This run uses the IHP SG13G2 PDK with a modified .lib file. The gates' delay, capacitance and power values were changed, so the results differ from those of the original IHP SG13G2. The other PDK files (.lef, .gds, wire RC) are unchanged.

## src/rtl/serial_arith_pkg.sv

```systemverilog
// Shared definitions for the bit-serial arithmetic blocks.
package serial_arith_pkg;

  // Legal operand widths for serial_adder.
  localparam int unsigned WidthMin = 2;
  localparam int unsigned WidthMax = 32;

  // Controller states. The encoding is fixed so that ready/busy/done decode cleanly.
  typedef enum logic [1:0] {
    StIdle  = 2'd0,
    StShift = 2'd1,
    StDone  = 2'd2
  } serial_state_e;

  // True when w is a supported operand width.
  function automatic bit width_legal(input int unsigned w);
    return (w >= WidthMin) && (w <= WidthMax);
  endfunction

endpackage

```

## src/rtl/fa_bit_cell.sv

```systemverilog
// 1-bit full adder cell, purely combinational.
module fa_bit_cell (
  input  logic a,
  input  logic b,
  input  logic cin,
  output logic s,
  output logic c
);

  assign s = a ^ b ^ cin;
  assign c = (a & b) | (cin & (a ^ b));

endmodule

```

## src/rtl/serial_adder.sv

```systemverilog
// Bit-serial WIDTH-bit adder: one full-adder cell, operands shifted LSB-first,
// carry held in a flop between bits. Result is registered and flagged by a done pulse.
module serial_adder
  import serial_arith_pkg::*;
#(
  parameter int unsigned WIDTH = 8
) (
  input  logic             clk,
  input  logic             rst,
  input  logic             start,
  input  logic [WIDTH-1:0] a,
  input  logic [WIDTH-1:0] b,
  input  logic             cin,
  output logic             ready,
  output logic             busy,
  output logic             done,
  output logic [WIDTH-1:0] sum,
  output logic             cout
);

  // WIDTH >= 2, so the counter is at least one bit and reaches WIDTH-1 without wrapping.
  localparam int unsigned CntW = $clog2(WIDTH);

  serial_state_e state_q, state_d;

  logic [WIDTH-1:0] a_sr_q, a_sr_d;
  logic [WIDTH-1:0] b_sr_q, b_sr_d;
  logic [WIDTH-1:0] psum_q, psum_d;
  logic [WIDTH-1:0] sum_q, sum_d;
  logic             carry_q, carry_d;
  logic             cout_q, cout_d;
  logic [CntW-1:0]  cnt_q, cnt_d;

  logic cell_s;
  logic cell_c;
  logic last_bit;

  fa_bit_cell u_cell (
    .a  (a_sr_q[0]),
    .b  (b_sr_q[0]),
    .cin(carry_q),
    .s  (cell_s),
    .c  (cell_c)
  );

  assign last_bit = (cnt_q == CntW'(WIDTH - 1));

  // Next-state logic: capture on start, shift one bit per cycle, publish on the last bit.
  always_comb begin
    state_d = state_q;
    a_sr_d  = a_sr_q;
    b_sr_d  = b_sr_q;
    psum_d  = psum_q;
    sum_d   = sum_q;
    carry_d = carry_q;
    cout_d  = cout_q;
    cnt_d   = cnt_q;

    unique case (state_q)
      StIdle: begin
        if (start) begin
          a_sr_d  = a;
          b_sr_d  = b;
          carry_d = cin;
          cnt_d   = '0;
          state_d = StShift;
        end
      end
      StShift: begin
        a_sr_d  = {1'b0, a_sr_q[WIDTH-1:1]};
        b_sr_d  = {1'b0, b_sr_q[WIDTH-1:1]};
        // Sum bits enter at the MSB so the first bit ends at bit 0 after WIDTH shifts.
        psum_d  = {cell_s, psum_q[WIDTH-1:1]};
        carry_d = cell_c;
        cnt_d   = cnt_q + 1'b1;
        if (last_bit) begin
          sum_d   = {cell_s, psum_q[WIDTH-1:1]};
          cout_d  = cell_c;
          state_d = StDone;
        end
      end
      StDone: begin
        state_d = StIdle;
      end
      default: begin
        state_d = StIdle;
      end
    endcase
  end

  // State and datapath registers, cleared asynchronously.
  always_ff @(posedge clk or posedge rst) begin
    if (rst) begin
      state_q <= StIdle;
      a_sr_q  <= '0;
      b_sr_q  <= '0;
      psum_q  <= '0;
      sum_q   <= '0;
      carry_q <= 1'b0;
      cout_q  <= 1'b0;
      cnt_q   <= '0;
    end else begin
      state_q <= state_d;
      a_sr_q  <= a_sr_d;
      b_sr_q  <= b_sr_d;
      psum_q  <= psum_d;
      sum_q   <= sum_d;
      carry_q <= carry_d;
      cout_q  <= cout_d;
      cnt_q   <= cnt_d;
    end
  end

  // Status flags decode straight from the state register.
  assign ready = (state_q == StIdle);
  assign busy  = (state_q == StShift);
  assign done  = (state_q == StDone);
  assign sum   = sum_q;
  assign cout  = cout_q;

endmodule

```

## config.mk

```make
export PLATFORM = ihp-sg13g2
export DESIGN_NAME = serial_adder
export DESIGN_NICKNAME = d
export VERILOG_FILES = /design/src/rtl/serial_arith_pkg.sv /design/src/rtl/fa_bit_cell.sv /design/src/rtl/serial_adder.sv
export SDC_FILE = /design/constraint.sdc
export NUM_CORES = 1
export LEC_CHECK = 0
export BUFFER_PORTS_ARGS = -buffer_cell sg13g2_buf_4
export CAP_MARGIN = 20
export CORE_MARGIN = 22
export CORE_UTILIZATION = 55
export DETAILED_ROUTE_END_ITERATION = 8
export LIB_FILES = /design/modified/sg13g2_stdcell_typ_1p20V_25C.lib
export PLACE_DENSITY_LB_ADDON = 0.25
export SYNTH_ARGS = -nofsm -noshare
export SYNTH_HDL_FRONTEND = slang
export SYNTH_SLANG_ARGS = --single-unit
```

## constraint.sdc

```tcl
create_clock -name clk -period 1.4 [get_ports clk]
set_clock_uncertainty 0.05 [all_clocks]
set_input_delay 0.42 -clock clk [delete_from_list [all_inputs] [get_ports clk]]
set_output_delay 0.42 -clock clk [all_outputs]
set_load 0.02 [all_outputs]
```

## ihp-sg13g2_excerpts/config.mk

```make
# Excerpt of ihp-sg13g2/config.mk
# A value set with ?= is a default, which the design's own settings replace.
export DONT_USE_CELLS += \
sg13g2_lgcp_1 \
sg13g2_sighold \
sg13g2_slgcp_1 \
sg13g2_dfrbp_2
export IO_PLACER_V ?= Metal2
export IO_PLACER_H ?= Metal3
export MIN_ROUTING_LAYER    ?= Metal2
export MAX_ROUTING_LAYER    ?= Metal5
```

## ihp-sg13g2_excerpts/tech.lef

```lef
# Excerpt of ihp-sg13g2/lef/sg13g2_tech.lef
LAYER Metal1
  TYPE ROUTING ;
  DIRECTION HORIZONTAL ;
  PITCH 0.42 ;
  WIDTH 0.16 ;
END Metal1
LAYER Metal2
  TYPE ROUTING ;
  DIRECTION VERTICAL ;
  PITCH 0.48 ;
  WIDTH 0.20 ;
END Metal2
LAYER Metal3
  TYPE ROUTING ;
  DIRECTION HORIZONTAL ;
  PITCH 0.42 ;
  WIDTH 0.20 ;
END Metal3
LAYER Metal4
  TYPE ROUTING ;
  DIRECTION VERTICAL ;
  PITCH 0.48 ;
  WIDTH 0.20 ;
END Metal4
LAYER Metal5
  TYPE ROUTING ;
  DIRECTION HORIZONTAL ;
  PITCH 0.42 ;
  WIDTH 0.20 ;
END Metal5
# Excerpt of ihp-sg13g2/lef/sg13g2_stdcell.lef
SITE CoreSite
  CLASS CORE ;
  SIZE 0.48 BY 3.78 ;
END CoreSite
```

## ihp-sg13g2_excerpts/setRC.tcl

```tcl
# Excerpt of ihp-sg13g2/setRC.tcl
# kohm/um and pF/um, for estimates until the routed wires are extracted.
set_layer_rc -layer Metal2 -resistance 2.53519E-03 -capacitance 1.69121E-04
set_layer_rc -layer Metal3 -resistance 1.54329E-03 -capacitance 1.82832E-04
set_layer_rc -layer Metal4 -resistance 6.31424E-04 -capacitance 1.66454E-04
set_layer_rc -layer Metal5 -resistance 6.84051E-04 -capacitance 8.57431E-05
set_wire_rc -signal -resistance 2.07259E-03 -capacitance 1.73072E-04
set_wire_rc -clock -resistance 2.48603E-03 -capacitance 1.44812E-04
```

## ihp-sg13g2_excerpts/modified/cells.lib

```liberty
/* Modified .lib (not the original IHP SG13G2 values) */
/* Excerpt of the modified library that the flow read. Cells: for some kinds of gate, the type with
   the most total area after synthesis of run 1. Some cells of the worst setup path after synthesis
   of run 1 are included. Some of that path's arcs have their delay table, with only the index
   points near the path's slews and loads. Where several tables fit an arc's edges, the slowest sets
   its delay; tables that set no delay on this path are left out. Further tables are examples, with
   their first few index points only. Everything else is left out. */
/* /design/modified/sg13g2_stdcell_typ_1p20V_25C.lib (modified) */
library (sg13g2_stdcell_typ_1p20V_25C) {
  delay_model : table_lookup;
  capacitive_load_unit (1,pf);
  leakage_power_unit : "1pW";
  time_unit : "1ns";
  voltage_unit : "1V";
  nom_voltage : 1.2;
  power_lut_template (POWER_7x7ds1) {
    variable_1 : input_transition_time;
    variable_2 : total_output_net_capacitance;
  }
  lu_table_template (TIMING_DELAY_7x7ds1) {
    variable_1 : input_net_transition;
    variable_2 : total_output_net_capacitance;
  }
  power_lut_template (passive_POWER_7x1ds1) {
    variable_1 : input_transition_time;
  }
  cell (sg13g2_a21o_1) {
    area : 12.7008;
    cell_leakage_power : 148.798;
    pin (X) {
      direction : "output";
      function : "((A1*A2)+B1)";
      max_capacitance : 0.3;
      timing () {
        related_pin : "A1";
        timing_sense : positive_unate;
        timing_type : combinational;
        cell_rise (TIMING_DELAY_7x7ds1) {
          index_1 ("0.0186, 0.0966");
          index_2 ("0.001, 0.0234, 0.039");
          values ( \
            "0.054115, 0.101478, 0.130967", \
            "0.0781508, 0.125598, 0.155072" \
          );
        }
      }
    }
    pin (A1) {
      direction : "input";
      capacitance : 0.00391332;
    }
    pin (A2) {
      direction : "input";
      capacitance : 0.00404257;
    }
    pin (B1) {
      direction : "input";
      capacitance : 0.00378955;
    }
  }
  cell (sg13g2_and3_1) {
    area : 12.7008;
    cell_leakage_power : 167.195;
    pin (X) {
      direction : "output";
      function : "(A*B*C)";
      max_capacitance : 0.3;
      timing () {
        related_pin : "A";
        timing_sense : positive_unate;
        timing_type : combinational;
        cell_rise (TIMING_DELAY_7x7ds1) {
          index_1 ("0.0186, 0.0966, 0.174");
          index_2 ("0.001, 0.0234, 0.039");
          values ( \
            "0.0719203, 0.132406, 0.167577", \
            "0.09736, 0.158254, 0.193655", \
            "0.115879, 0.178002, 0.21342" \
          );
        }
      }
    }
    pin (A) {
      direction : "input";
      capacitance : 0.00266251;
    }
    pin (B) {
      direction : "input";
      capacitance : 0.00264013;
    }
    pin (C) {
      direction : "input";
      capacitance : 0.0026486;
    }
  }
  cell (sg13g2_buf_8) {
    area : 23.5872;
    cell_leakage_power : 1004.4;
    pin (X) {
      direction : "output";
      function : "A";
      max_capacitance : 2.4;
      timing () {
        related_pin : "A";
        timing_sense : positive_unate;
        timing_type : combinational;
        cell_rise (TIMING_DELAY_7x7ds1) {
          index_1 ("0.0186, 0.0966");
          index_2 ("0.001, 0.1872");
          values ( \
            "0.0474898, 0.109404", \
            "0.0796267, 0.142541" \
          );
        }
      }
      internal_power () {
        related_pin : "A";
        rise_power (POWER_7x7ds1) {
          index_1 ("0.0186, 0.0966, 0.174");
          index_2 ("0.001, 0.1872");
          values ( \
            "0.0269414, 0.0300226", \
            "0.0264107, 0.0285428", \
            "0.0267423, 0.0280965" \
          );
        }
      }
    }
    pin (A) {
      direction : "input";
      capacitance : 0.0109642;
    }
  }
  cell (sg13g2_dfrbpq_1) {
    area : 48.9888;
    cell_leakage_power : 490.095;
    pin (Q) {
      direction : "output";
      function : "IQ";
      max_capacitance : 0.3;
      timing () {
        related_pin : "CLK";
        timing_sense : non_unate;
        timing_type : rising_edge;
        cell_rise (TIMING_DELAY_7x7ds1) {
          index_1 ("0.0186, 0.0966, 0.174");
          index_2 ("0.001, 0.0234");
          values ( \
            "0.128176, 0.181676", \
            "0.158984, 0.212956", \
            "0.180033, 0.233905" \
          );
        }
      }
    }
    pin (CLK) {
      direction : "input";
      capacitance : 0.00401604;
      internal_power () {
        rise_power (passive_POWER_7x1ds1) {
          index_1 ("0.0186, 0.0966");
          values ( \
            "0.0107154, 0.0103407" \
          );
        }
      }
    }
    pin (D) {
      direction : "input";
      capacitance : 0.00205845;
    }
    pin (RESET_B) {
      direction : "input";
      capacitance : 0.00737566;
    }
    ff (IQ,IQN) {
      clear : "RESET_B'";
      clocked_on : "CLK";
      next_state : "D";
    }
  }
  cell (sg13g2_inv_1) {
    area : 5.4432;
    cell_leakage_power : 77.4939;
    pin (Y) {
      direction : "output";
      function : "!(A)";
      max_capacitance : 0.3;
      timing () {
        related_pin : "A";
        timing_sense : negative_unate;
        timing_type : combinational;
        cell_rise (TIMING_DELAY_7x7ds1) {
          index_1 ("0.0186, 0.0966, 0.174");
          index_2 ("0.001, 0.0234, 0.039");
          values ( \
            "0.0125445, 0.0517871, 0.0781636", \
            "0.0242984, 0.0777012, 0.105129", \
            "0.0301702, 0.0982283, 0.128855" \
          );
        }
      }
    }
    pin (A) {
      direction : "input";
      capacitance : 0.00344094;
    }
  }
  cell (sg13g2_mux2_1) {
    area : 18.144;
    cell_leakage_power : 278.363;
    pin (X) {
      direction : "output";
      function : "(!S*A0)+(S*A1)";
      max_capacitance : 0.3;
      timing () {
        related_pin : "S";
        timing_sense : negative_unate;
        timing_type : combinational;
        when : "(A0 * !A1)";
        cell_fall (TIMING_DELAY_7x7ds1) {
          index_1 ("0.0186, 0.0966");
          index_2 ("0.001, 0.0234");
          values ( \
            "0.124746, 0.184216", \
            "0.154793, 0.214197" \
          );
        }
      }
      internal_power () {
        related_pin : "S";
        rise_power (POWER_7x7ds1) {
          index_1 ("0.0186, 0.0966");
          index_2 ("0.001, 0.0234, 0.039");
          values ( \
            "0.00753372, 0.00784962, 0.00787244", \
            "0.00745791, 0.00775779, 0.00780626" \
          );
        }
      }
    }
    pin (A0) {
      direction : "input";
      capacitance : 0.00350349;
    }
    pin (A1) {
      direction : "input";
      capacitance : 0.00363461;
    }
    pin (S) {
      direction : "input";
      capacitance : 0.00636339;
    }
  }
  cell (sg13g2_nand2_1) {
    area : 7.2576;
    cell_leakage_power : 88.5577;
    pin (Y) {
      direction : "output";
      function : "!(A*B)";
      max_capacitance : 0.3;
      timing () {
        related_pin : "A";
        timing_sense : negative_unate;
        timing_type : combinational;
        cell_rise (TIMING_DELAY_7x7ds1) {
          index_1 ("0.0186, 0.0966, 0.174");
          index_2 ("0.001, 0.0234, 0.039");
          values ( \
            "0.0238539, 0.0912033, 0.136601", \
            "0.0458909, 0.135989, 0.183006", \
            "0.0568883, 0.171473, 0.224106" \
          );
        }
      }
    }
    pin (A) {
      direction : "input";
      capacitance : 0.00383829;
    }
    pin (B) {
      direction : "input";
      capacitance : 0.0039609;
    }
  }
  cell (sg13g2_nor2_1) {
    area : 7.2576;
    pin (Y) {
      direction : "output";
      function : "!(A+B)";
      max_capacitance : 0.3;
      timing () {
        related_pin : "B";
        timing_sense : negative_unate;
        timing_type : combinational;
        cell_rise (TIMING_DELAY_7x7ds1) {
          index_1 ("0.0186, 0.0966");
          index_2 ("0.001, 0.0234");
          values ( \
            "0.0233928, 0.110803", \
            "0.0384901, 0.134104" \
          );
        }
      }
    }
    pin (A) {
      direction : "input";
      capacitance : 0.00349678;
    }
    pin (B) {
      direction : "input";
      capacitance : 0.00335692;
    }
  }
  cell (sg13g2_nor2b_1) {
    area : 9.072;
    cell_leakage_power : 254.003;
    pin (Y) {
      direction : "output";
      function : "!(A+!B_N)";
      max_capacitance : 0.3;
    }
    pin (A) {
      direction : "input";
      capacitance : 0.003362;
    }
    pin (B_N) {
      direction : "input";
      capacitance : 0.00260582;
    }
  }
  cell (sg13g2_o21ai_1) {
    area : 9.072;
    cell_leakage_power : 119.042;
    pin (Y) {
      direction : "output";
      function : "!((A1+A2)*B1)";
      max_capacitance : 0.3;
      timing () {
        related_pin : "A1";
        timing_sense : negative_unate;
        timing_type : combinational;
        cell_rise (TIMING_DELAY_7x7ds1) {
          index_1 ("0.0186, 0.0966, 0.174");
          index_2 ("0.001, 0.0234");
          values ( \
            "0.043447, 0.145358", \
            "0.0619764, 0.166421", \
            "0.0740246, 0.184447" \
          );
        }
      }
    }
    pin (A1) {
      direction : "input";
      capacitance : 0.003911;
    }
    pin (A2) {
      direction : "input";
      capacitance : 0.0038751;
    }
    pin (B1) {
      direction : "input";
      capacitance : 0.00372317;
    }
  }
  cell (sg13g2_or2_1) {
    area : 9.072;
    cell_leakage_power : 183.832;
    pin (X) {
      direction : "output";
      function : "(A+B)";
      max_capacitance : 0.3;
      timing () {
        related_pin : "B";
        timing_sense : positive_unate;
        timing_type : combinational;
        cell_rise (TIMING_DELAY_7x7ds1) {
          index_1 ("0.0186, 0.0966, 0.174");
          index_2 ("0.001, 0.0234");
          values ( \
            "0.0365335, 0.0824712", \
            "0.0604552, 0.106881", \
            "0.0754551, 0.122471" \
          );
        }
      }
    }
    pin (A) {
      direction : "input";
      capacitance : 0.00251812;
    }
    pin (B) {
      direction : "input";
      capacitance : 0.00234306;
    }
  }
  cell (sg13g2_xnor2_1) {
    area : 14.5152;
    cell_leakage_power : 196.715;
    pin (Y) {
      direction : "output";
      function : "!(A^B)";
      max_capacitance : 0.3;
      timing () {
        related_pin : "A";
        timing_sense : non_unate;
        timing_type : combinational;
        cell_rise (TIMING_DELAY_7x7ds1) {
          index_1 ("0.0186, 0.0966, 0.174");
          index_2 ("0.001, 0.0234, 0.039");
          values ( \
            "0.0505884, 0.173366, 0.257003", \
            "0.0762022, 0.203282, 0.287257", \
            "0.0921139, 0.229121, 0.313822" \
          );
        }
      }
    }
    pin (A) {
      direction : "input";
      capacitance : 0.00618397;
    }
    pin (B) {
      direction : "input";
      capacitance : 0.00559714;
    }
  }
}
```

# results with the modified .lib
Cells and area after synthesis of run 1, for the excerpt's cell types
{"cell": "dfrbpq_1", "count": 38, "area_um2": 1861.6}
{"cell": "mux2_1", "count": 46, "area_um2": 834.6}
{"cell": "buf_8", "count": 4, "area_um2": 94.3}
{"cell": "nor2b_1", "count": 5, "area_um2": 45.4}
{"cell": "o21ai_1", "count": 5, "area_um2": 45.4}
{"cell": "nor2_1", "count": 5, "area_um2": 36.3}
{"cell": "inv_1", "count": 6, "area_um2": 32.7}
{"cell": "xnor2_1", "count": 2, "area_um2": 29.0}
{"cell": "a21o_1", "count": 2, "area_um2": 25.4}
{"cell": "or2_1", "count": 2, "area_um2": 18.1}
{"cell": "nand2_1", "count": 2, "area_um2": 14.5}
{"cell": "and3_1", "count": 1, "area_um2": 12.7}
{"cell": "types not in the excerpt (9)", "count": 9, "area_um2": 101.6}
{"cell": "total", "count": 127, "area_um2": 3151.6}

Slew, load and delay along the worst setup path after synthesis of run 1
Ideal clock, no wire load.
{"block": "synth_launch", "kind": "in2reg", "input_arrival_ns": 0.4200}
{"cell": "nor2_1", "pins": "B -> Y", "edges": "fall -> rise", "input_transition_ns": 0.0000, "fanout": 3, "output_load_pF": 0.0106, "arc_delay_ns": 0.0563, "t_out_ns": 0.4763}
{"cell": "or2_1", "pins": "B -> X", "edges": "rise -> rise", "input_transition_ns": 0.0721, "fanout": 1, "output_load_pF": 0.0112, "arc_delay_ns": 0.0739, "t_out_ns": 0.5502}
{"cell": "buf_8", "pins": "A -> X", "edges": "rise -> rise", "input_transition_ns": 0.0393, "fanout": 9, "output_load_pF": 0.0625, "arc_delay_ns": 0.0766, "t_out_ns": 0.6268}
{"cell": "buf_8", "pins": "A -> X", "edges": "rise -> rise", "input_transition_ns": 0.0381, "fanout": 10, "output_load_pF": 0.0542, "arc_delay_ns": 0.0733, "t_out_ns": 0.7001}
{"cell": "mux2_1", "pins": "S -> X", "edges": "rise -> fall", "input_transition_ns": 0.0347, "fanout": 1, "output_load_pF": 0.0021, "arc_delay_ns": 0.1338, "t_out_ns": 0.8339}
{"block": "synth_path_end", "arrival_time_ns": 0.8339, "required_ns": 1.2506, "setup_slack_ns": 0.4167}

# results with the modified .lib
==> impl_results.md, run 1 <==
* MaxCap Viol Count at 0
* R2R depth at 4
* CTS Buf Count at 9
* Clock Latency Late Sink at 0.19 ns
* DP Worst Slack at 0.178 ns
* CP bufs+invs at 2
* Clk pwr share at 12.5%
* Yosys synthesis warning count at 1
* Avg Inst Size Synth at 24.8 µm²
* R2R Path Start: state_q[0]$_DFFE_PP0P_
* Logic pwr share at 29.6%
* Die area at 14300 µm²
* Clock Tree Root: buf_4
* Antenna Nets Post-Route at 0
* Max-fanout violation count at 0
* Clk sink count at 38
* Switching Share at 26.9%
* Power Dens Cells at approximately 1100 nW/µm²
* Pwr Total at ~4 mW
* Iter 0 DRT Violations at 68
* Synthesized flop and latch total at 38
* Critical path depth at 3
* DR pass1 iterations at 5
* Die width at ~120 µm
* Routed vias at 1073
* Post-Synthesis Cells at 127
* Max Slew Vio Count at 0
* Layout cell share with drive strength beyond 1 at 25.1%
* VDD IR-drop max at approximately 16 mV
* # port buffers at 31
* Ant. Diodes at 0
* Layout area overhead at 18.5%
* Critical path class: reg2out
* Largest net degree at the start of global routing at 9
* Metal2 Routed Length at between 2 and 3 mm
* Min-delay worst type: reg2reg
* HP Start: b_sr_q[7]$_DFFE_PP0P_
* Post-synthesis sequential area ratio at 59.1%
* Internal power at ~3 mW
* Post-route DRC at 0
* Top routing layer used: Metal4
* CTS H-tree lvls at 3
* Final Critical Period at approximately 1.2 ns
* Crit path to: busy
* Synth unique cells at 21
* Maximum clock rate at 810 MHz
* Core Region at 5410 µm²
* Crit Path Max Fanout at 8
* Static Leakage at between 100 and 150 nW
* Crit path max-delay family: flip-flops
* Metal3 wire len at 2.06 mm
* WHS at about 0.19 ns
* R2r endpoint: sum[7]$_DFFE_PP0P_
* Status: finished clean
* First-pass GRT wire length at 7.79 mm
* TritonCTS clock tree: built
* Final period util at 88.2%
* Slew HR at between 90% and 100%
* Starting Density at about 58%
* Crit-path max cell delay at 0.21 ns
* Worst EP required at 0.93 ns
* Well Taps at 0
* Critical path launch point type: flip-flop
* Slew @ Worst Pin at 0.250 ns
* Routed WL per cell at 27.2 µm
* Slowest CP cell: dfrbpq_1
* Post-CTS Resized at 0
* Detailed Place HPWL at 3.78 mm
* Setup repair bufs after CTS at 0
* Clock buffer depth at 2
* Net switching power at between 1 and 1.5 mW
* Synth Cell Area at 3150 µm²
* Hold Vio Cnt, Final at 0
* RD Place Congestion at 0.514
* Clock-pin slew on the worst setup and hold paths at 0.04 ns
* # IOs at 32
* Row count at 19
* Top-area cell type share of the netlist area at between 50% and 60%
* RSZ-0062 raised after global routing: false
* Reg2reg setup slack at 0.31 ns
* Syn_nets at 147
* Setup crit start: state_q[1]$_DFFE_PP0P_
* Worst Setup End Kind: output pin
* Die Ht at 120 µm
* Vias per std cell at 6.13
* Setup TNS Final at 0 ns
* Worst EP arrival at about 0.76 ns
* Vias in the first global route at 1238
* Routed WL at between 4 and 5 mm
* Initial antenna violation count at 0
* Final worst slack at about 0.17 ns
* Synth area leader: dfrbpq_1
* Grt ovf at 0
* Nets at roughly 200
* Seq pwr share at 57.9%
* GRT Resource Usage Total at 5.07%
* Crit path cell chain: nand2b_2 > inv_1 > buf_4
* Final setup violation count at 0
* Routed wl Metal4 at 123 µm
* Synth area leaders: dfrbpq_1 59%, mux2_1 26%, buf_8 3.0%
* CTS Hold Buffers Added at 0
* Filler instances at 234
## power by group through the flow
stage          Clock (mW)  Combinational (mW)  Sequential (mW)
6_report            0.508                1.21             2.36
5_1_grt             0.557                1.33             2.40
4_1_cts             0.517                1.23             2.37
3_5_place_dp            0                1.22             2.39
3_3_place_gp            0                1.17             2.37
2_1_floorplan           0               0.919             2.37
## routing by layer
layer,track usage (%),vias to the layer above
Metal1,-,567
Metal4,0,0
Metal5,0,-
Metal3,7.74,21
Metal2,13.3,485
## worst reg2reg max path: stages, from the launching register on
cell and delay (ns):
dfrbpq_1 0.23, nand4_1 0.19, nor2_1 0.11, buf_1 0.22
mux2_1 0.19
## cell usage in the layout, fill, tap and decap left out
| cell | n |
|---|---|
| mux2_1 | 46 |
| dfrbpq_1 | 38 |
| a21oi_1 | 1 |
| buf_4 | 42 |
| nor4_1 | 1 |
| buf_2 | 1 |
| o21ai_1 | 5 |
| or2_1 | 2 |
| nand2_1 | 2 |
| nand2b_1 | 1 |
| and3_1 | 1 |
| nor2_1 | 5 |
| a22oi_1 | 1 |
| nand2b_2 | 1 |
| nor2b_1 | 5 |
| buf_1 | 11 |
| a21o_1 | 2 |
| a221oi_1 | 1 |
| xnor2_1 | 2 |
| inv_1 | 6 |
| nand4_1 | 1 |
## cell families (layout without fill, tap and decap cells)
logic type      count (synthesis)  in the layout  synth area share [%]
mux                            46             46                  26.5
flops                          38             38                  59.1
buf+inv                        12             60                  4.72
compound gates                 10             10                  3.34
simple gates                   19             19                  5.47
xor+xnor                        2              2                 0.921
## state kept, by name (all words and copies together) (netlist names)
signal and flops:
a_sr_q 8, sum 8, cout 1, cnt_q 3, state_q 2, b_sr_q 8, carry_q 1, psum_q 7
## per-stage QoR
step / instances / area, µm² / utilization (%)
2_1_floorplan: 127 / 3150 / -
3_5_place_dp: 164 / 3570 / 66.0
3_3_place_gp: 164 / 3570 / 66.0
4_1_cts: 175 / 3730 / 69.0
5_1_grt: 175 / 3730 / 69.0
6_report: 175 / 3730 / 69.0
## final cells by class
cell class	count	area, µm²	share of cell area (%)
clock buffers	11	160	4.28
flip-flops and latches	38	1860	49.9
multi-input cells	77	1140	30.6
repair buffers	43	539	14.4
inverters	6	32.7	0.875
## synthesized netlist by cell type
master,n
inv_1,6
o21ai_1,5
nor2b_1,5
or2_1,2
and3_1,1
mux2_1,46
nand2_1,2
nor2_1,5
buf_8,4
nand2b_2,1
nand2b_1,1
nor4_1,1
buf_4,1
a22oi_1,1
nand4_1,1
buf_1,1
dfrbpq_1,38
a221oi_1,1
xnor2_1,2
a21oi_1,1
a21o_1,2
## worst min path at each step
stage | to | slack [ns] | depth (start not counted)
2_1_floorplan | cnt_q[2]$_DFFE_PP0P_ | 0.18 | 2
6_report | b_sr_q[7]$_DFFE_PP0P_ | 0.19 | 1
4_1_cts | b_sr_q[7]$_DFFE_PP0P_ | 0.20 | 1
3_5_place_dp | b_sr_q[7]$_DFFE_PP0P_ | 0.19 | 1
3_3_place_gp | b_sr_q[7]$_DFFE_PP0P_ | 0.19 | 1
5_1_grt | b_sr_q[7]$_DFFE_PP0P_ | 0.21 | 1
Note: power is estimated with default switching activity, not from simulation.
==> run 2, diff against run 1 <==
- CORE_ASPECT_RATIO: unset -> 0.9
# results with the modified .lib
==> run 2 against run 1 <==
Worst setup slack improved by 0.016 ns; final area rose by 1.3%; sequential power barely moved; cell count rose by 1.1%; count of clock-buffer cells in the layout did not move; worst hold slack improved by 0.00087 ns; die area barely moved; critical endpoint unchanged; largest power group unchanged.
==> impl_results.md, run 2 (same netlist as run 1, synthesis figures left out) <==
* Crit path cell chain: nand2b_2 > inv_1 > buf_4
* Max-fanout violation count at 0 (unchanged)
* Net switching power at 1.10 mW (+0.74%)
* # IOs at 32 (unchanged)
* WHS Endpoint: b_sr_q[7]$_DFFE_PP0P_
* Final worst slack at 0.181 ns (+0.0159 ns)
* Critical path launch point type: flip-flop
* Internal power at 2.99 mW (+0.24%)
* Commonest non-fill, non-tap cell in the layout: mux2_1
* Core Region at 5420 µm² (+0.17%)
* DP Worst Slack at 0.255 ns (+0.0773 ns)
* CTS Buf Count at 9 (unchanged)
* R2R Path Start: state_q[0]$_DFFE_PP0P_
* TritonCTS clock tree: built
* Crit Path Max Fanout at 8 (unchanged)
* MaxCap Viol Count at 0 (unchanged)
* R2r endpoint: sum[6]$_DFFE_PP0P_
* Critical path class: reg2out
* Status: finished clean
* Power Dens Cells at 1080 nW/µm² (-0.88%)
* Initial antenna violation count at 0 (unchanged)
* Critical path depth at 3 (unchanged)
* Largest net degree at the start of global routing at 9 (unchanged)
* Slowest CP cell: dfrbpq_1
* Final Critical Period at 1.22 ns (-0.0159 ns)
* Starting Density at 58.1% (-0.097 points)
* Routed vias at 1018 (-5.1%)
* Layout area overhead at 20.0%
* # port buffers at 31 (unchanged)
* Post-DP Area at 3620 µm² (+1.3%)
* Worst EP required at 0.93 ns (about the same)
* R2R depth at 4 (unchanged)
* Post-CTS Resized at 0 (unchanged)
* Seq pwr share at 57.9% (about the same)
* Hold Crit Depth at 1 (unchanged)
* RD Place Congestion at 0.522 (+1.4%)
* Worst EP arrival at 0.75 ns (about the same)
* Die area at 14300 µm² (about the same)
* Routed WL at 4.77 mm (+0.15%)
* First-pass GRT wire length at 7.71 mm (-1.0%)
* Slew @ Worst Pin at 0.247 ns (-0.00353 ns)
* Switching Share at 27.0% (+0.098 points)
* Vias per std cell at 5.75 (-6.2%)
* Worst Setup End Kind: output pin
* Logic pwr share at 29.6% (about the same)
* RSZ-0062 raised after global routing: false
* Design area at 3780 µm² (+1.3%)
* CTS Hold Buffers Added at 0 (unchanged)
* Static Leakage at 146 nW (-1.2%)
* Crit-path max cell delay at 0.23 ns (+0.02 ns)
* VDD IR-drop max at 8.41 mV (-46%)
* Clk sink count at 38 (unchanged)
* Post-route DRC at 0 (unchanged)
* Reg2reg setup slack at 0.37 ns (+0.06 ns)
* HP Start: b_sr_q[7]$_DFFE_PP0P_
* Slew HR at 90.2% (+0.14 points)
* Vias in the first global route at 1177 (-4.9%)
* Clock buffer depth at 2 (unchanged)
* Iter 0 DRT Violations at 31 (-54%)
* Nets at 197 (+1.0%)
* Layout cell share with drive strength beyond 1 at 27.1% (+2.0 points)
* Well Taps at 0 (unchanged)
* CTS H-tree lvls at 3 (unchanged)
* Clock Tree Root: buf_4
* Routed WL per cell at 27.0 µm (-0.98%)
* Commonest cells after routing, fill and taps aside: 46 x mux2_1, 44 x buf_4, 38 x dfrbpq_1, 9 x buf_1, 6 x inv_1
* Max Slew Vio Count at 0 (unchanged)
* Min-delay worst type: reg2reg
* Maximum clock rate at 821 MHz (+1.3%)
* Clock-pin slew on the worst setup and hold paths at 0.04 ns (about the same)
* Row count at 18 (-1)
* GRT Resource Usage Total at 4.89% (-0.18 points)
* Grt ovf at 0 (unchanged)
* Setup TNS Final at 0 ns (unchanged)
* Antenna Nets Post-Route at 0 (unchanged)
* Setup repair bufs after CTS at 0 (unchanged)
* Hold Vio Cnt, Final at 0 (unchanged)
* Clk pwr share at 12.5% (about the same)
* Die width at 124 µm (+3.4%)
* Crit path max-delay family: flip-flops
* Final setup violation count at 0 (unchanged)
* CP bufs+invs at 2 (unchanged)
* Die Ht at 116 µm (-3.2%)
* Detailed Place HPWL at 3.69 mm (-2.4%)
* DR pass1 iterations at 4 (-1)
* Final period util at 87.0% (-1.1 points)
* Clock Latency Late Sink at 0.20 ns (about the same)
* Ant. Diodes at 0 (unchanged)
## run 2: cell type report
type / instances / area, µm²
Clock buffer: 11 / 160
Fill cell: 236 / 1640
Inverter: 6 / 32.7
Multi-Input combinational cell: 77 / 1140
Sequential cell: 38 / 1860
Timing Repair Buffer: 45 / 586
## run 2: power groups by stage
stage	registers [mW]	logic, mW	clock network [mW]
after floorplan	2.37	0.919	0
after global placement	2.36	1.19	0
after detailed placement	2.39	1.23	0
after CTS	2.37	1.24	0.527
after global routing	2.41	1.32	0.570
final	2.37	1.21	0.512
## run 2: worst max-delay path by stage
stage	startpoint	to	slack, ns
after CTS	state_q[0]$_DFFE_PP0P_	busy	0.16
after detailed placement	start	a_sr_q[6]$_DFFE_PP0P_	0.26
after global placement	start	a_sr_q[4]$_DFFE_PP0P_	0.28
after floorplan	rst	a_sr_q[0]$_DFFE_PP0P_	0.20
after global routing	state_q[0]$_DFFE_PP0P_	busy	0.09
final	state_q[0]$_DFFE_PP0P_	busy	0.18
## run 2: metal layers
layer   routed length, µm  share of wire, %  global-route usage [%]
Metal2               2680                56                    12.6
Metal3               2070                43                    7.56
Metal4                 24              0.50                       0
Metal5                  0                 0                       0
## run 2: metrics by stage
stage	hold slack [ns]	utilization, %	std cells	power (mW)
2_1_floorplan	0.176	-	127	3.29
3_3_place_gp	0.186	66.8	166	3.55
3_5_place_dp	0.187	66.8	166	3.61
4_1_cts	0.196	69.7	177	4.14
5_1_grt	0.205	69.7	177	4.30
6_report	0.196	69.7	177	4.09
==> run 3, diff against run 2 <==
- CORE_UTILIZATION: 55 -> 50
- clock period: 1.4 -> 1 ns (I/O delays scaled with it)
# results with the modified .lib
==> run 3 against run 2 <==
Cell count grew 4.0%; final area grew 2.8%; global-route usage grew 0.20 points; power grew 43%; first-iteration DRC count grew 110%; sequential power grew 39%; die area grew 6.3%; worst hold slack is essentially flat; critical path depth grew 2; sequential share of layout area shrank 1.3 points; register-to-register slack lost 0.34 ns; count of clock-buffer cells in the layout is the same; critical endpoint is now b_sr_q[3]$_DFFE_PP0P_; largest cell class unchanged; highest routed layer unchanged.
==> impl_results.md, run 3 (same netlist as run 1, synthesis figures left out) <==
* Area of the multi-input gates at 1140 µm² (unchanged)
* WHS at 0.195 ns (-0.000280 ns)
* Row count at 19 (+1)
* Net switching power at 1.59 mW (+44%)
* Maximum clock rate at 1030 MHz
* Max-fanout violation count at 0 (unchanged)
* CTS Hold Buffers Added at 0 (unchanged)
* Critical path class: reg2reg
* Die Ht at 119 µm (+3.0%)
* Core Region at 6000 µm² (+11%)
* # port buffers at 31 (unchanged)
* R2R depth at 5 (+1)
* Worst EP arrival at 1.02 ns (+0.27 ns)
* DP Worst Slack at 0.0675 ns (-0.188 ns)
* RD Place Congestion at 0.509 (-2.5%)
* Well Taps at 0 (unchanged)
* Clock-pin slew on the worst setup and hold paths at 0.04 ns (about the same)
* Vias in the first global route at 1242 (+5.5%)
* Logic pwr share at 31.2% (+1.6 points)
* Routed vias at 1092 (+7.3%)
* CTS Buf Count at 9 (unchanged)
* Vias per std cell at 5.93 (+3.2%)
* Worst EP required at 1.05 ns (+0.12 ns)
* DR pass1 iterations at 4 (unchanged)
* Post-DP Area at 3690 µm² (+2.0%)
* Hold Vio Cnt, Final at 0 (unchanged)
* MaxCap Viol Count at 0 (unchanged)
* Setup TNS Final at 0 ns (unchanged)
* GRT Resource Usage Total at 5.09% (+0.20 points)
* Final worst slack at 0.0310 ns (-0.150 ns)
* Initial antenna violation count at 0 (unchanged)
* Final setup violation count at 0 (unchanged)
* Internal power at 4.25 mW (+42%)
* HP Start: b_sr_q[7]$_DFFE_PP0P_
* Worst Setup End Kind: flip-flop
* Critical path launch point type: flip-flop
* Reg2reg setup slack at 0.03 ns (-0.34 ns)
* Die width at 128 µm (+3.1%)
* Final Critical Period at 0.969 ns
* Final period util at 96.9%
* RSZ-0062 raised after global routing: true
* Max Slew Vio Count at 0 (unchanged)
* TritonCTS clock tree: built
* Clock Latency Late Sink at 0.20 ns (about the same)
* VDD IR-drop max at 7.52 mV (-11%)
* Layout cell share with drive strength beyond 1 at 31.0% (+3.9 points)
* Crit Path Max Fanout at 5 (-3)
* Nets at 204 (+3.6%)
* R2r endpoint: b_sr_q[3]$_DFFE_PP0P_
* Slew HR at 93.2% (+3.0 points)
* Cells after DPL at 172 (+3.6%)
* Clk pwr share at 12.4% (about the same)
* R2R Path Start: state_q[1]$_DFFE_PP0P_
* Die area at 15200 µm² (+6.3%)
* Routed WL per cell at 27.7 µm (+2.7%)
* Slew @ Worst Pin at 0.171 ns (-0.0761 ns)
* Design area at 3890 µm² (+2.8%)
* Routed WL at 5.10 mm (+6.8%)
* Antenna Nets Post-Route at 0 (unchanged)
* Detailed Place HPWL at 3.96 mm (+7.2%)
* Hold Crit Depth at 1 (unchanged)
* Iter 0 DRT Violations at 65 (+110%)
* # IOs at 32 (unchanged)
* Clk sink count at 38 (unchanged)
* First-pass GRT wire length at 8.24 mm (+6.8%)
* Clock buffer depth at 2 (unchanged)
* Non-Filler Instances at 184 (+4.0%)
* Power Dens Cells at 1500 nW/µm² (+39%)
* Switching Share at 27.2% (+0.23 points)
* Commonest cells after routing, fill and taps aside: 46 x mux2_1, 46 x buf_4, 37 x dfrbpq_1, 10 x buf_1
* Pwr Total at 5.84 mW (+43%)
* CTS H-tree lvls at 3 (unchanged)
* Post-route DRC at 0 (unchanged)
* Fin util at 64.8% (-4.9 points)
* WHS Endpoint: b_sr_q[7]$_DFFE_PP0P_
* Clock Tree Root: buf_4
* Storage element area at 1860 µm² (about the same)
* Grt ovf at 0 (unchanged)
* Starting Density at 52.5% (-5.6 points)
* Ant. Diodes at 0 (unchanged)
* Largest net degree at the start of global routing at 9 (unchanged)
* Filler instances at 284 (+20%)
* Static Leakage at 179 nW (+23%)
* Layout area overhead at 23.4%
* Seq pwr share at 56.4% (-1.5 points)
* Min-delay worst type: reg2reg
* Status: finished clean
[run 3: repair_timing]
| item | in CTS | in global routing |
|---|---|---|
| setup endpoints to repair | 3 | 3 |
| hold endpoints to repair | 0 | 0 |
| setup buffers | 1 | 0 |
| gates resized for setup | 2 | 4 |
[run 3: worst max-delay path by stage]
stage	depth (start not counted)	end	from
global placement	5	b_sr_q[0]$_DFFE_PP0P_	start
floorplan	5	b_sr_q[0]$_DFFE_PP0P_	start
global route	5	b_sr_q[3]$_DFFE_PP0P_	state_q[1]$_DFFE_PP0P_
finish	5	b_sr_q[3]$_DFFE_PP0P_	state_q[1]$_DFFE_PP0P_
detailed placement	5	a_sr_q[6]$_DFFE_PP0P_	start
CTS	3	ready	state_q[0]$_DFFE_PP0P_
[run 3: area by class of cell]
type	instances	share of cell area, %
Clock buffer	11	4.11
Sequential cell	38	47.9
Multi-Input combinational cell	77	29.4
Inverter	6	0.933
Timing Repair Buffer	52	17.7
[run 3: worst max-delay path, stage by stage, from the launching register on]
cell,delay (ns)
dfrbpq_1,0.16
nand2b_2,0.10
buf_1,0.13
buf_1,0.15
mux2_1,0.18
mux2_1,0.10
[run 3: metal layers]
| metal | share of wire, % | up-vias | wire [µm] | track usage (%) |
|---|---|---|---|---|
| Metal2 | 55 | 489 | 2830 | 12.4 |
| Metal1 | - | 591 | - | - |
| Metal4 | 1.0 | 0 | 52 | 0 |
| Metal5 | 0 | - | 0 | 0 |
| Metal3 | 44 | 12 | 2220 | 8.44 |
[run 3: power by group through the flow]
stage	Combinational (mW)	Clock, mW	Sequential (mW)
final	1.82	0.726	3.29
after floorplan	1.29	0	3.32
after global placement	1.76	0	3.28
after detailed placement	1.82	0	3.30
after CTS	1.84	0.751	3.29
after global routing	1.99	0.800	3.35
